**src/rtl/m_dmux_stream.sv**
```systemverilog
// m_dmux_stream: registered 1-to-N stream demultiplexer with per-channel
// one-word buffers, broadcast mode and out-of-range drop reporting.
module m_dmux_stream #(
    parameter int unsigned WIDTH    = 16,
    parameter int unsigned CHANNELS = 4,
    parameter int unsigned SEL_W    = 2
) (
    input  logic                      i_clk,
    input  logic                      i_rst,
    input  logic [WIDTH-1:0]          i_in,
    input  logic                      i_valid,
    output logic                      o_ready,
    input  logic [SEL_W-1:0]          i_sel,
    input  logic                      i_bcast,
    output logic [CHANNELS*WIDTH-1:0] o_data,
    output logic [CHANNELS-1:0]       o_valid,
    input  logic [CHANNELS-1:0]       i_ready,
    output logic                      o_err
);

    // Refuse to elaborate when i_sel cannot address every channel.
    if ((2 ** SEL_W) < CHANNELS) begin : g_param_check
        $error("m_dmux_stream: 2**SEL_W must be >= CHANNELS");
    end

    // CHANNELS fits in SEL_W+1 bits because 2**SEL_W >= CHANNELS.
    localparam logic [SEL_W:0] ChanLim = (SEL_W + 1)'(CHANNELS);

    logic [CHANNELS*WIDTH-1:0] data_q;
    logic [CHANNELS-1:0]       valid_q;
    logic                      err_q;

    logic [CHANNELS-1:0]       free;
    logic [CHANNELS-1:0]       sel_hit;
    logic [CHANNELS-1:0]       load;
    logic                      in_range;
    logic                      accept;

    // Channel availability, destination decode and the input handshake.
    always_comb begin
        free     = ~valid_q | i_ready;
        sel_hit  = '0;
        for (int k = 0; k < CHANNELS; k++) begin
            sel_hit[k] = (i_sel == SEL_W'(k));
        end
        in_range = ({1'b0, i_sel} < ChanLim);
        if (i_bcast) begin
            o_ready = &free;
        end else if (in_range) begin
            o_ready = |(sel_hit & free);
        end else begin
            o_ready = 1'b1;  // out-of-range words are sunk
        end
        accept = i_valid & o_ready;
        load   = '0;
        for (int k = 0; k < CHANNELS; k++) begin
            load[k] = accept & (i_bcast | sel_hit[k]);
        end
    end

    // Per-channel buffers: load wins over drain so a channel sustains 1 word/cycle.
    always_ff @(posedge i_clk or posedge i_rst) begin
        if (i_rst) begin
            data_q  <= '0;
            valid_q <= '0;
        end else begin
            for (int k = 0; k < CHANNELS; k++) begin
                if (load[k]) begin
                    data_q[k*WIDTH +: WIDTH] <= i_in;
                    valid_q[k]               <= 1'b1;
                end else if (valid_q[k] && i_ready[k]) begin
                    valid_q[k] <= 1'b0;
                end
            end
        end
    end

    // One-cycle pulse when an accepted word had no channel to go to.
    always_ff @(posedge i_clk or posedge i_rst) begin
        if (i_rst) begin
            err_q <= 1'b0;
        end else begin
            err_q <= accept & ~i_bcast & ~in_range;
        end
    end

    assign o_data  = data_q;
    assign o_valid = valid_q;
    assign o_err   = err_q;

endmodule

```
**config.mk**
```make
export PLATFORM = asap7
export DESIGN_NAME = m_dmux_stream
export DESIGN_NICKNAME = d
export VERILOG_FILES = /design/src/rtl/m_dmux_stream.sv
export SDC_FILE = /design/constraint.sdc
export NUM_CORES = 1
export LEC_CHECK = 0
export BUFFER_PORTS_ARGS = -buffer_cell BUFx4_ASAP7_75t_R
export CAP_MARGIN = 20
export CORE_MARGIN = 1
export CORE_UTILIZATION = 49
export CORNER = TC
export CTS_CLUSTER_DIAMETER = 25
export DETAILED_ROUTE_END_ITERATION = 10
export PLACE_DENSITY = 0.76
export RECOVER_POWER = 50
export SYNTH_ARGS = -nofsm -noshare
export SYNTH_HDL_FRONTEND = slang
export SYNTH_SLANG_ARGS = --single-unit
```
**constraint.sdc**
```tcl
# times in ps, capacitances in fF
create_clock -name i_clk -period 250 [get_ports i_clk]
set_input_delay 12.5 -clock i_clk [delete_from_list [all_inputs] [get_ports i_clk]]
set_output_delay 12.5 -clock i_clk [all_outputs]
set_load 0.5 [all_outputs]
```
; After elaboration in Yosys (flattened, before gate mapping)
; Cells that the tools add are included.
[classes]
eq_ne = 3
muxes = 9
n_bitwise = 12
n_reduce_logical = 11
[ops]
columns = op, n
row1 = $mux 1, 9
row2 = $reduce_bool 2->1, 4
row3 = $and 1x1->1, 5
row4 = $and 4x4->4, 1
row5 = $eq 2x2->1 const B, 2
row6 = $logic_and 1x1->1, 4
row7 = $not 4->4, 1
row8 = $or 1x1->1, 4
row9 = $or 4x4->4, 1
row10 = $reduce_and 4->1, 1
row11 = $reduce_or 4->1, 1
row12 = $eq 2x1->1 const B, 1
row13 = $logic_not 2->1, 1
[totals]
regBits = 68
in_bits = 26
out_inout_bits = 70
wordCells = 43

; Longest topological paths before layout
; Gate-level depths: netlist of the first run.
[logic_depth]
ltp_word = 8
mapped_depth = 7
ltp_nobuf = 4

; Least setup slack after synthesis of the first run
; No wires, ideal clock.
[synth_path]
path_type = reg-to-reg
start = register valid_q[2] (netlist: o_valid[2])
end = register data_q[32] (netlist: o_data[32])
setup_time_ps = 18.8
t_arrival_ps = 233.4
required_ps = 231.2
slack_ps = -2.2
path_stages_with_launch = 7
path_buffers = 2
synth_period_minus_slack_ps = 252.2
path_cell_list = DFFASRHQNx1 -> NOR2x1 -> OR5x1 -> BUFx3 -> NAND2x2 -> BUFx3 -> AO21x2
[synth_via]
elab_chain_len = 7
elab_cells_between_ends = 8
classes_between = 1 x mux / 5 x bitwise / 2 x reduce/logical
[synth_lines]
columns = item, line
row1 = from (decl), 30  ; logic [CHANNELS-1:0] valid_q;
row2 = from (signal assigned), 65  ; valid_q <= '0;
row3 = "from (signal, indexed assignment)", 70  ; valid_q[k] <= 1'b1;
row4 = "from (signal, indexed assignment)", 72  ; valid_q[k] <= 1'b0;
row5 = $not 4->4 *, 41  ; free = ~valid_q | i_ready;
row6 = $or 4x4->4 *, 41
row7 = $and 4x4->4, 50  ; o_ready = |(sel_hit & free);
row8 = $reduce_or 4->1, 50
row9 = $mux 1 *, 47  ; if (i_bcast) begin
row10 = $and 1x1->1 *, 54  ; accept = i_valid & o_ready;
row11 = $and 1x1->1 *, 57  ; load[k] = accept & (i_bcast | sel_hit[k]);
row12 = "to (signal, indexed assignment)", 69  ; data_q[k*WIDTH +: WIDTH] <= i_in;
row13 = to (decl), 29  ; logic [CHANNELS*WIDTH-1:0] data_q;
; Mark *: on every way between the ends. The rest lies on a longest branch, timed or not.
; A chain may end at the register's enable or synchronous reset.

; Worst setup path in the final report of the first run
[layout_path]
start = register valid_q[3] (netlist: o_valid[3])
end = output o_ready
[layout_via]
elab_chain_len = 5
elab_cells_between_ends = 6
classes_between = 1 x mux / 3 x bitwise / 2 x reduce/logical
[layout_lines]
columns = item, line
row1 = $not 4->4 *, 41
row2 = $or 4x4->4 *, 41
row3 = $and 4x4->4, 50
row4 = $reduce_or 4->1, 50
row5 = $mux 1 *, 47
row6 = to (decl), 12  ; output logic o_ready,
; Marks and branches as above.

==> metrics.cfg, run 1 <==
[synthesis]
synth_top_area_frac=0.553
synth_cell_types=25
synth_warnings=1
synth_top_area_cell=DFFASRHQNx1
seq_area_frac_synth=0.553
avgSynthCellArea_sq_um=0.148
synth_seq_cells=68
synthCells=316
synthTopCellsByArea=DFFASRHQNx1 (55%), AND3x1 (9.0%), AO21x1 (7.3%)
synth_area_sq_um=46.7

[final_layout]
drive_gt1_frac=0.407
fillCellCount=476
final_area_sq_um=66.5
syn_to_final_growth_pct=42.4
nNetsFinal=563
fin_cells=611
layout_commonest_cell=BUFx4
antenna_cells=0
mostFrequentLayoutCells=BUFx4 (93), INVx1 (74), DFFASRHQNx1 (68), TIEHIx1 (68), BUFx2 (52)

[sta]
rsz0062_at_grt=true
post-route-period-util=1.09
fin_tns_setup_ps=-186
slew_violations=0
whs_ps=5.97
fin_crit_ps=272
fmax_mhz=3670
setup_violations=33
fin_worst_skew_ps=6.62
hold_viol=0
maxSlewHeadroom=0.285
worst_pin_slew_ps=229
worst_slack_ps=-22.4

[clock_tree]
clk_latency_ps=63
cts_root_buffer=BUFx2
clk_path_buf_depth=2
numCtsBuffers=9
htreeDepth=3
path_clk_slew_ps=35
cts_sinks=68
tritoncts=built

[route]
vias_per_cell=6.11
drtAntennaViolNets=0
drt_iter0_markers=137
wl_m3_um=556
wire_per_inst_um=1.86
drt_first_pass_iters=4
totalWireLength_um=1140
vias=3731
drc=0
m2Wirelength_um=376
wl_m4_um=161

[critical_path]
worstPathMaxFanout=2
crit_required_ps=238
startpoint_type=flop
r2r-end=o_data[58]$_DFFE_PP0P_
crit_path_end_kind=output port
r2r_cells=6
path_class=flop to output port
r2r-start=o_valid[3]$_DFFE_PP0P_
reg2reg_slack_ps=-9
cp_data_arrival_time_ps=260

[pwr]
clockPowerShare=0.175
p_leak_nw=47.9
seqPwrFrac=0.386
powerDensity_mw_per_mm2=17800
switching_share=0.299
finalPower_mw=1.19
comb_power_share=0.440
ir_drop_v=0.00592
p_sw_uw=355
internal-power_uw=831

[run_status]
status=finished, violations left
violations=setup timing

[hold_path]
hold_path.class=primary input to flop
hold_start=i_ready[1]
holdPathEnd=o_valid[1]$_DFFE_PP0P_
whs_path_depth=5

[floorplanning]
fp-row-count=35
initial_utilization=0.508
dieWidth_um=11.8
design.die.area_sq_um=138
fp.dieH_um=11.8
io_pins=96
core_sq_um=91.9

[job]
cap_viol_max_count=0

[global_routing]
grt_pass1_vias=3465
grt_max_degree=44
grtUsageTotal=0.100
gr-total-overflow=0
grt_pass1_wl_um=1760

[placement]
port_buffers=94
gp_congestion=0.545
dp_hpwl_um=774
placedCellCount=541
placed_cell_area_sq_um=60.2

## cell families after synthesis
| family | Yosys count | share of synthesized area |
|---|---|---|
| AOI/OAI and AO/OA | 89 | 0.190 |
| buffers and inverters | 93 | 0.123 |
| DFF | 68 | 0.553 |
| other | 2 | 0.00188 |
| and+or+nand+nor | 64 | 0.133 |
## cell usage after synthesis
| library cell | count |
|---|---|
| AND2x4 | 1 |
| AND3x1 | 48 |
| AO21x1 | 39 |
| AO21x2 | 28 |
| AO32x1 | 1 |
| AOI21x1 | 16 |
| BUFx12f | 4 |
| BUFx2 | 2 |
| BUFx3 | 9 |
| BUFx4f | 2 |
| BUFx6f | 2 |
| DFFASRHQNx1 | 68 |
| INVx1 | 74 |
| NAND2x2 | 3 |
| NAND3x2 | 1 |
| NOR2x1 | 3 |
| NOR3x1 | 1 |
| OA21x2 | 3 |
| OA22x2 | 1 |
| OAI22x1 | 1 |
| OR2x2 | 4 |
| OR4x2 | 1 |
| OR5x1 | 2 |
| TIEHIx1 | 1 |
| TIELOx1 | 1 |
## stage by stage
stage | setup slack [ps] | util
finish | -22.4 | 0.723
global route | -32.1 | 0.723
CTS | -20.4 | 0.715
detailed placement | -2.35 | 0.656
global placement | 4.28 | 0.656
floorplan | 0.165 | -
## registers in the layout, summed over array words and instances (netlist names)
name / flops
o_data: 64
o_valid: 4
## power groups by stage
| stage | Combinational (mW) | Clock, mW | Sequential (mW) |
|---|---|---|---|
| finish | 0.522 | 0.207 | 0.458 |
| global route | 0.546 | 0.218 | 0.462 |
| CTS | 0.518 | 0.208 | 0.458 |
| detailed placement | 0.494 | 0 | 0.469 |
| global placement | 0.488 | 0 | 0.467 |
| floorplan | 0.286 | 0 | 0.464 |
## cell type report
cell class | count | area [sq um] | area share
Timing Repair Buffer | 158 | 15.3 | 0.230
Clock inverter | 2 | 0.175 | 0.00263
Multi-Input combinational cell | 157 | 15.6 | 0.235
Tie cell | 69 | 3.02 | 0.0454
Sequential cell | 68 | 25.8 | 0.388
Inverter | 74 | 3.24 | 0.0487
Clock buffer | 13 | 1.34 | 0.0202
Tap cell | 70 | 2.04 | 0.0307
## critical path, cell delays in order, from the launching register on
cell	delay, ps
DFFASRHQNx1	67
BUFx3	25
NOR2x1	12
BUFx3	19
AO21x1	20
OAI22x1	12
AO21x1	24
BUFx4f	18
## worst max path at each step
| stage | depth (start not counted) | from | slack [ps] | to |
|---|---|---|---|---|
| after global placement | 5 | o_valid[2]$_DFFE_PP0P_ | 4 | o_data[39]$_DFFE_PP0P_ |
| after global routing | 7 | o_valid[3]$_DFFE_PP0P_ | -32 | o_ready |
| after detailed placement | 5 | o_valid[2]$_DFFE_PP0P_ | -2 | o_data[39]$_DFFE_PP0P_ |
| after floorplan | 7 | o_valid[1]$_DFFE_PP0P_ | 0.2 | o_data[10]$_DFFE_PP0P_ |
| final | 7 | o_valid[3]$_DFFE_PP0P_ | -22 | o_ready |
| after CTS | 5 | o_valid[2]$_DFFE_PP0P_ | -20 | o_ready |
## routing by layer
metal	vias up	GRT usage	part of all wire
M7	-	0	0
M6	0	0	0
M5	0	0.0309	0.038
M4	55	0.0383	0.14
M3	316	0.205	0.49
M2	1978	0.219	0.33
M1	1382	-	-
## repair_timing
action	4_1_cts	5_1_grt
setup endpoints to repair	31	50
setup buffers	6	2
cloned	4	2
hold endpoints to repair	92	2
hold buffers	39	2
gates resized for setup	9	7
pin swaps	21	19
Note: power is estimated with default switching activity, not from simulation.
==> run 2: changes to the inputs <==
--- a/config.mk
+++ b/config.mk
@@ -7,6 +7,7 @@
 export LEC_CHECK = 0
 export BUFFER_PORTS_ARGS = -buffer_cell BUFx4_ASAP7_75t_R
 export CAP_MARGIN = 20
+export CORE_ASPECT_RATIO = 2
 export CORE_MARGIN = 1
 export CORE_UTILIZATION = 49
 export CORNER = TC
==> metrics.cfg, run 2 (synthesis results as in run 1) <==
[run_status]
status=finished, violations left
violations=setup timing

[critical_path]
cp-startpoint=o_valid[2]$_DFFE_PP0P_
startpoint_type=flop
cp_data_arrival_time_ps=258  ; -2 ps
crit_required_ps=238  ; about the same
r2r_cells=7  ; +1
path_class=flop to output port
r2r-start=o_valid[2]$_DFFE_PP0P_
crit_path_end_kind=output port
worstPathMaxFanout=2  ; unchanged

[final_layout]
multiInputGateArea_sq_um=15.8  ; +1.4%
syn_to_final_growth_pct=45.7
drive_gt1_frac=0.415  ; +0.00834
largest_reg_flops=64  ; unchanged
antenna_cells=0  ; unchanged
fillCellCount=465  ; -2.3%
layout_commonest_cell=BUFx4
nNetsFinal=570  ; +1.2%
mostFrequentLayoutCells=BUFx4 (102), INVx1 (74), DFFASRHQNx1 (68), TIEHIx1 (68), BUFx2 (51)
seq_area_sq_um=25.8  ; unchanged

[route]
drt_first_pass_iters=4  ; unchanged
wire_per_inst_um=1.89  ; +1.3%
vias=3806  ; +2.0%
drc=0  ; unchanged
vias_per_cell=5.88  ; -3.7%
drtAntennaViolNets=0  ; unchanged
drt_iter0_markers=100  ; -27%
totalWireLength_um=1220  ; +7.3%

[floorplanning]
core_sq_um=92.6  ; +0.79%
initial_utilization=0.504  ; -0.00400
fp.dieH_um=15.8  ; +34%
fp-row-count=50  ; +43%
dieWidth_um=8.90  ; -24%
design.die.area_sq_um=141  ; +1.7%
io_pins=96  ; unchanged

[sta]
slew_violations=0  ; unchanged
fin_worst_skew_ps=3.52  ; -3.10 ps
fin_tns_setup_ps=-313  ; -127 ps
rsz0062_at_grt=true
setup_violations=23  ; -30%
post-route-period-util=1.08  ; -0.00666
hold_viol=0  ; unchanged
maxSlewHeadroom=0.201  ; -0.0843
worst_slack_ps=-20.8  ; +1.67 ps
fin_crit_ps=271  ; -1.67 ps
worst_pin_slew_ps=256  ; +27.0 ps
whs_ps=6.17  ; +0.199 ps
fmax_mhz=3690  ; +0.62%

[hold_path]
whs_path_depth=4  ; -1
hold_path.class=primary input to flop
hold_start=i_ready[3]

[global_routing]
grt_pass1_wl_um=1820  ; +3.6%
grt_pass1_vias=3756  ; +8.4%
grtUsageTotal=0.106  ; +0.00578
grt_max_degree=56  ; +27%
gr-total-overflow=0  ; unchanged

[placement]
port_buffers=94  ; unchanged
dp_hpwl_um=817  ; +5.6%
gp_congestion=0.536  ; -1.8%

[pwr]
ir_drop_v=0.00453  ; -23%
powerDensity_mw_per_mm2=17700  ; -0.59%
p_leak_nw=48.2  ; +0.59%
finalPower_mw=1.21  ; +1.7%

[clock_tree]
clk_path_buf_depth=2  ; unchanged
numCtsBuffers=9  ; unchanged
tritoncts=built
cts_root_buffer=BUFx4
path_clk_slew_ps=20  ; -15 ps
cts_sinks=68  ; unchanged
htreeDepth=3  ; unchanged
clk_latency_ps=62  ; -2 ps

[job]
cap_viol_max_count=0  ; unchanged

==> run 2: cell types whose count changed in the layout (fill, tap and decap cells not counted), moves of 2 or more <==
cell | before | now
INVx4 | 2 | 0
NOR2x1 | 3 | 1
BUFx6f | 8 | 11
BUFx4 | 93 | 102
NOR2x2 | 0 | 2
BUFx3 | 12 | 10
==> run 2: final timing paths <==
path	slack, ps	endpoint
worst max-delay path	-21	o_ready
worst min-delay path	6	o_valid[3]$_DFFE_PP0P_
worst max register to register	-18	o_data[38]$_DFFE_PP0P_
worst min register to register	72	o_data[19]$_DFFE_PP0P_
max in group asynchronous	67	o_data[3]$_DFFE_PP0P_
min in group asynchronous	16	o_valid[1]$_DFFE_PP0P_
==> run 2: report_power, final <==
part | switching (mW) | internal, mW
clock | 0.108 | 0.107
sequential | 0.0439 | 0.417
combinational | 0.203 | 0.327
total | 0.355 | 0.851
==> run 2: area by class of cell <==
type	count	area share
sequential	68	0.379
multi-input combinational	158	0.233
timing repair buffer	164	0.230
inverter	74	0.0476
tie	69	0.0444
tap	100	0.0429
clock buffer	13	0.0217
clock inverter	1	0.00107
==> run 2: layer usage <==
layer | vias up | track usage | wire length, um
M1 | 1398 | - | -
M2 | 2043 | 0.177 | 325
M3 | 297 | 0.260 | 719
M4 | 68 | 0.0345 | 115
M5 | 0 | 0.0392 | 60
M6 | 0 | 0 | 0
M7 | - | 0 | 0
==> run 2: through the flow <==
step / worst slack, ps / cells / utilization / instance area, sq um
after floorplan: 0.165 / 383 / - / 49.6
after global placement: 6.78 / 571 / 0.661 / 61.2
after detailed placement: 1.73 / 571 / 0.661 / 61.2
after CTS: -23.7 / 637 / 0.722 / 66.8
after global routing: -29.4 / 647 / 0.734 / 68.0
final: -20.8 / 647 / 0.734 / 68.0
==> run 2: worst max-delay path, stage by stage (launching register included) <==
cell,delay [ps]
DFFASRHQNx1,64
BUFx3,25
BUFx6f,17
NOR3x1,10
AO21x1,26
OAI22x1,16
AO21x1,22
BUFx4f,17
==> run 2: timing repair <==
item                       4_1_cts  5_1_grt
setup endpoints to repair       17       34
pin swaps                        6       29
setup buffers                    6        3
cloned                           1        4
gates resized for setup          3       10
hold buffers                    45        3
hold endpoints to repair        81        7
==> run 3: changes to the inputs <==
--- a/config.mk
+++ b/config.mk
@@ -5,15 +5,16 @@
 export SDC_FILE = /design/constraint.sdc
 export NUM_CORES = 1
 export LEC_CHECK = 0
+export ABC_AREA = 1
 export BUFFER_PORTS_ARGS = -buffer_cell BUFx4_ASAP7_75t_R
 export CAP_MARGIN = 20
 export CORE_ASPECT_RATIO = 2
 export CORE_MARGIN = 1
-export CORE_UTILIZATION = 49
+export CORE_UTILIZATION = 51
 export CORNER = TC
 export CTS_CLUSTER_DIAMETER = 25
 export DETAILED_ROUTE_END_ITERATION = 10
-export PLACE_DENSITY = 0.76
+export PLACE_DENSITY = 0.77
 export RECOVER_POWER = 50
 export SYNTH_ARGS = -nofsm -noshare
 export SYNTH_HDL_FRONTEND = slang
==> metrics.cfg, run 3 <==
[synthesis]
ys_top_cells_by_count=INVx1 (77), NAND2x1 (71), DFFASRHQNx1 (68), OAI21x1 (68), NAND3x1 (54)
synth_warnings=1  ; unchanged
synth_area_sq_um=62.8  ; +35%
synthCells=426  ; +35%
synth_top_area_frac=0.410  ; -0.142
yosysMostFrequentCell=INVx1
synth_top_flop_cell=DFFASRHQNx1
avgSynthCellArea_sq_um=0.147  ; -0.11%
async_reset_ff_frac=1.00  ; unchanged
synthTopCellsByArea=DFFASRHQNx1 (41%), NAND3x1 (14%), OAI21x1 (13%)
seq_area_frac_synth=0.410  ; -0.142
synth_top_area_cell=DFFASRHQNx1
synth_cell_types=23  ; -8.0%
synth_seq_cells=68  ; unchanged

[critical_path]
path_class=flop to flop
crit_required_ps=295  ; +57 ps
r2r-end=o_data[9]$_DFFE_PP0P_
r2r-start=o_valid[2]$_DFFE_PP0P_
path_cells=NOR2x1 -> BUFx6f -> NOR2x1 -> NAND2x1 -> AOI21x1 -> OAI21x1 -> BUFx6f -> BUFx24 -> OAI21x1 -> NAND2x2
reg2reg_slack_ps=-30  ; -12 ps
cp_data_arrival_time_ps=324  ; +66 ps
r2r_cells=10  ; +3
cpMaxStageDelayCell=DFFASRHQNx1
crit_path_end_kind=flop
worstPathMaxFanout=16  ; +14
cpPeakStageDelay_ps=66  ; +2 ps
startpoint_type=flop

[global_routing]
grtUsageTotal=0.102  ; -0.00469
grt_pass1_wl_um=2220  ; +22%
grt_max_degree=49  ; -13%
gr-total-overflow=0  ; unchanged
grt_pass1_vias=4245  ; +13%

[placement]
port_buffers=94  ; unchanged
gp_congestion=0.560  ; +4.4%
dp_hpwl_um=1010  ; +24%

[sta]
worst_slack_ps=-29.5  ; -8.73 ps
whs_ps=2.39  ; -3.78 ps
fmax_mhz=3580  ; -3.1%
rsz0062_at_grt=true
worst_pin_slew_ps=224  ; -31.6 ps
fin_crit_ps=280  ; +8.73 ps
maxSlewHeadroom=0.300  ; +0.0989
setup_violations=69  ; +200%
post-route-period-util=1.12  ; +0.0349
hold_viol=0  ; unchanged
slew_violations=0  ; unchanged
fin_worst_skew_ps=3.97  ; +0.446 ps

[route]
drt_iter0_markers=75  ; -25%
m2Wirelength_um=419  ; +29%
drtAntennaViolNets=0  ; unchanged
wl_m3_um=834  ; +16%
vias=4374  ; +15%
vias_per_cell=6.00  ; +2.0%
totalWireLength_um=1430  ; +17%
drc=0  ; unchanged
wire_per_inst_um=1.96  ; +4.1%
drt_first_pass_iters=4  ; unchanged
wl_m4_um=123  ; +7.0%

[floorplanning]
design.die.area_sq_um=174  ; +24%
core_sq_um=120  ; +29%
fp.dieH_um=17.7  ; +12%
initial_utilization=0.525  ; +0.0210
io_pins=96  ; unchanged
dieWidth_um=9.85  ; +11%
fp-row-count=57  ; +14%

[pwr]
powerDensity_mw_per_mm2=14500  ; -18%
seqPwrFrac=0.341  ; -0.042
finalPower_mw=1.23  ; +1.6%
clockPowerShare=0.202  ; +0.024
p_sw_uw=431  ; +22%
switching_share=0.352  ; +0.0577
ir_drop_v=0.00409  ; -9.7%
comb_power_share=0.457  ; +0.018
internal-power_uw=794  ; -6.7%
p_leak_nw=58.5  ; +21%

[hold_path]
hold_start=i_in[12]
hold_path.class=primary input to flop
whs_path_depth=4  ; unchanged
holdPathEnd=o_data[60]$_DFFE_PP0P_

[clock_tree]
numCtsBuffers=9  ; unchanged
clk_path_buf_depth=2  ; unchanged
tritoncts=built
path_clk_slew_ps=24  ; +3 ps
cts_root_buffer=BUFx4
htreeDepth=3  ; unchanged
cts_sinks=68  ; unchanged
clk_latency_ps=62  ; about the same

[final_layout]
drive_gt1_frac=0.328  ; -0.0865
layout_commonest_cell=BUFx4
syn_to_final_growth_pct=34.8
antenna_cells=0  ; unchanged
largest_reg_flops=64  ; unchanged
mostFrequentLayoutCells=BUFx4 (102), INVx1 (77), NAND2x1 (71)
nNetsFinal=636  ; +12%

[run_status]
violations=setup timing
status=finished, violations left

[job]
cap_viol_max_count=0  ; unchanged

-- run 3: worst max path at each step --
stage	from	endpoint	slack [ps]	cells past startpoint
floorplan	o_valid[2]$_DFFE_PP0P_	o_data[8]$_DFFE_PP0P_	-20	11
global placement	o_valid[2]$_DFFE_PP0P_	o_data[14]$_DFFE_PP0P_	-16	10
detailed placement	o_valid[2]$_DFFE_PP0P_	o_data[53]$_DFFE_PP0P_	-21	10
CTS	o_valid[2]$_DFFE_PP0P_	o_ready	-24	8
global route	o_valid[2]$_DFFE_PP0P_	o_data[9]$_DFFE_PP0P_	-35	10
finish	o_valid[2]$_DFFE_PP0P_	o_data[9]$_DFFE_PP0P_	-30	10
-- run 3: timing repair --
item                       4_1_cts  5_1_grt
cloned                           5        2
gates resized for setup          7       18
setup endpoints to repair       69       69
hold endpoints to repair        86        0
hold buffers                    20        0
pin swaps                        9        8
setup buffers                    2        0
-- run 3: area by class of cell --
| cell class | count | area (sq um) |
|---|---|---|
| Multi-Input combinational cell | 230 | 30.4 |
| Fill cell | 620 | 35.0 |
| Sequential cell | 68 | 25.8 |
| Clock inverter | 2 | 0.160 |
| Tie cell | 69 | 3.02 |
| Clock buffer | 14 | 1.75 |
| Tap cell | 114 | 3.32 |
| Inverter | 83 | 3.75 |
| Timing Repair Buffer | 149 | 16.5 |
-- run 3: worst max-delay path: cells and delay by family (launching register included) --
family,cells,cell delay (ps)
compound gates,3,44
simple gates,4,66
buf+inv,3,77
flops,1,66
-- run 3: power groups by stage --
stage	combinational (mW)	sequential, mW	clock [mW]
after detailed placement	0.527	0.426	0
after global routing	0.588	0.422	0.258
after global placement	0.521	0.424	0
final	0.560	0.418	0.247
after floorplan	0.331	0.423	0
after CTS	0.554	0.418	0.249
-- run 3: stage by stage --
step	util	setup TNS, ps	std cells	setup slack, ps	area [sq um]
final	0.708	-1376	729	-29.5	84.7
after global routing	0.708	-1959	729	-34.9	84.7
after CTS	0.700	-1260	727	-23.9	83.7
after detailed placement	0.656	-1110	684	-21.2	78.5
after global placement	0.656	-845	684	-15.6	78.5
after floorplan	-	-768	493	-20.0	66.9
-- run 3: per-layer routing --
metal,track usage,vias up,part of all wire
M4,0.0209,63,0.086
M2,0.202,2451,0.29
M3,0.234,286,0.58
M1,-,1574,-
M6,0,0,0
M7,0,-,0
M5,0.0331,0,0.037
-- run 3: cell families after synthesis --
family | Yosys count | synth area share
AO/OA/AOI/OAI | 77 | 0.141
buffers and inverters | 126 | 0.129
flip-flops | 68 | 0.410
other | 2 | 0.00139
AND/OR/NAND/NOR | 153 | 0.318
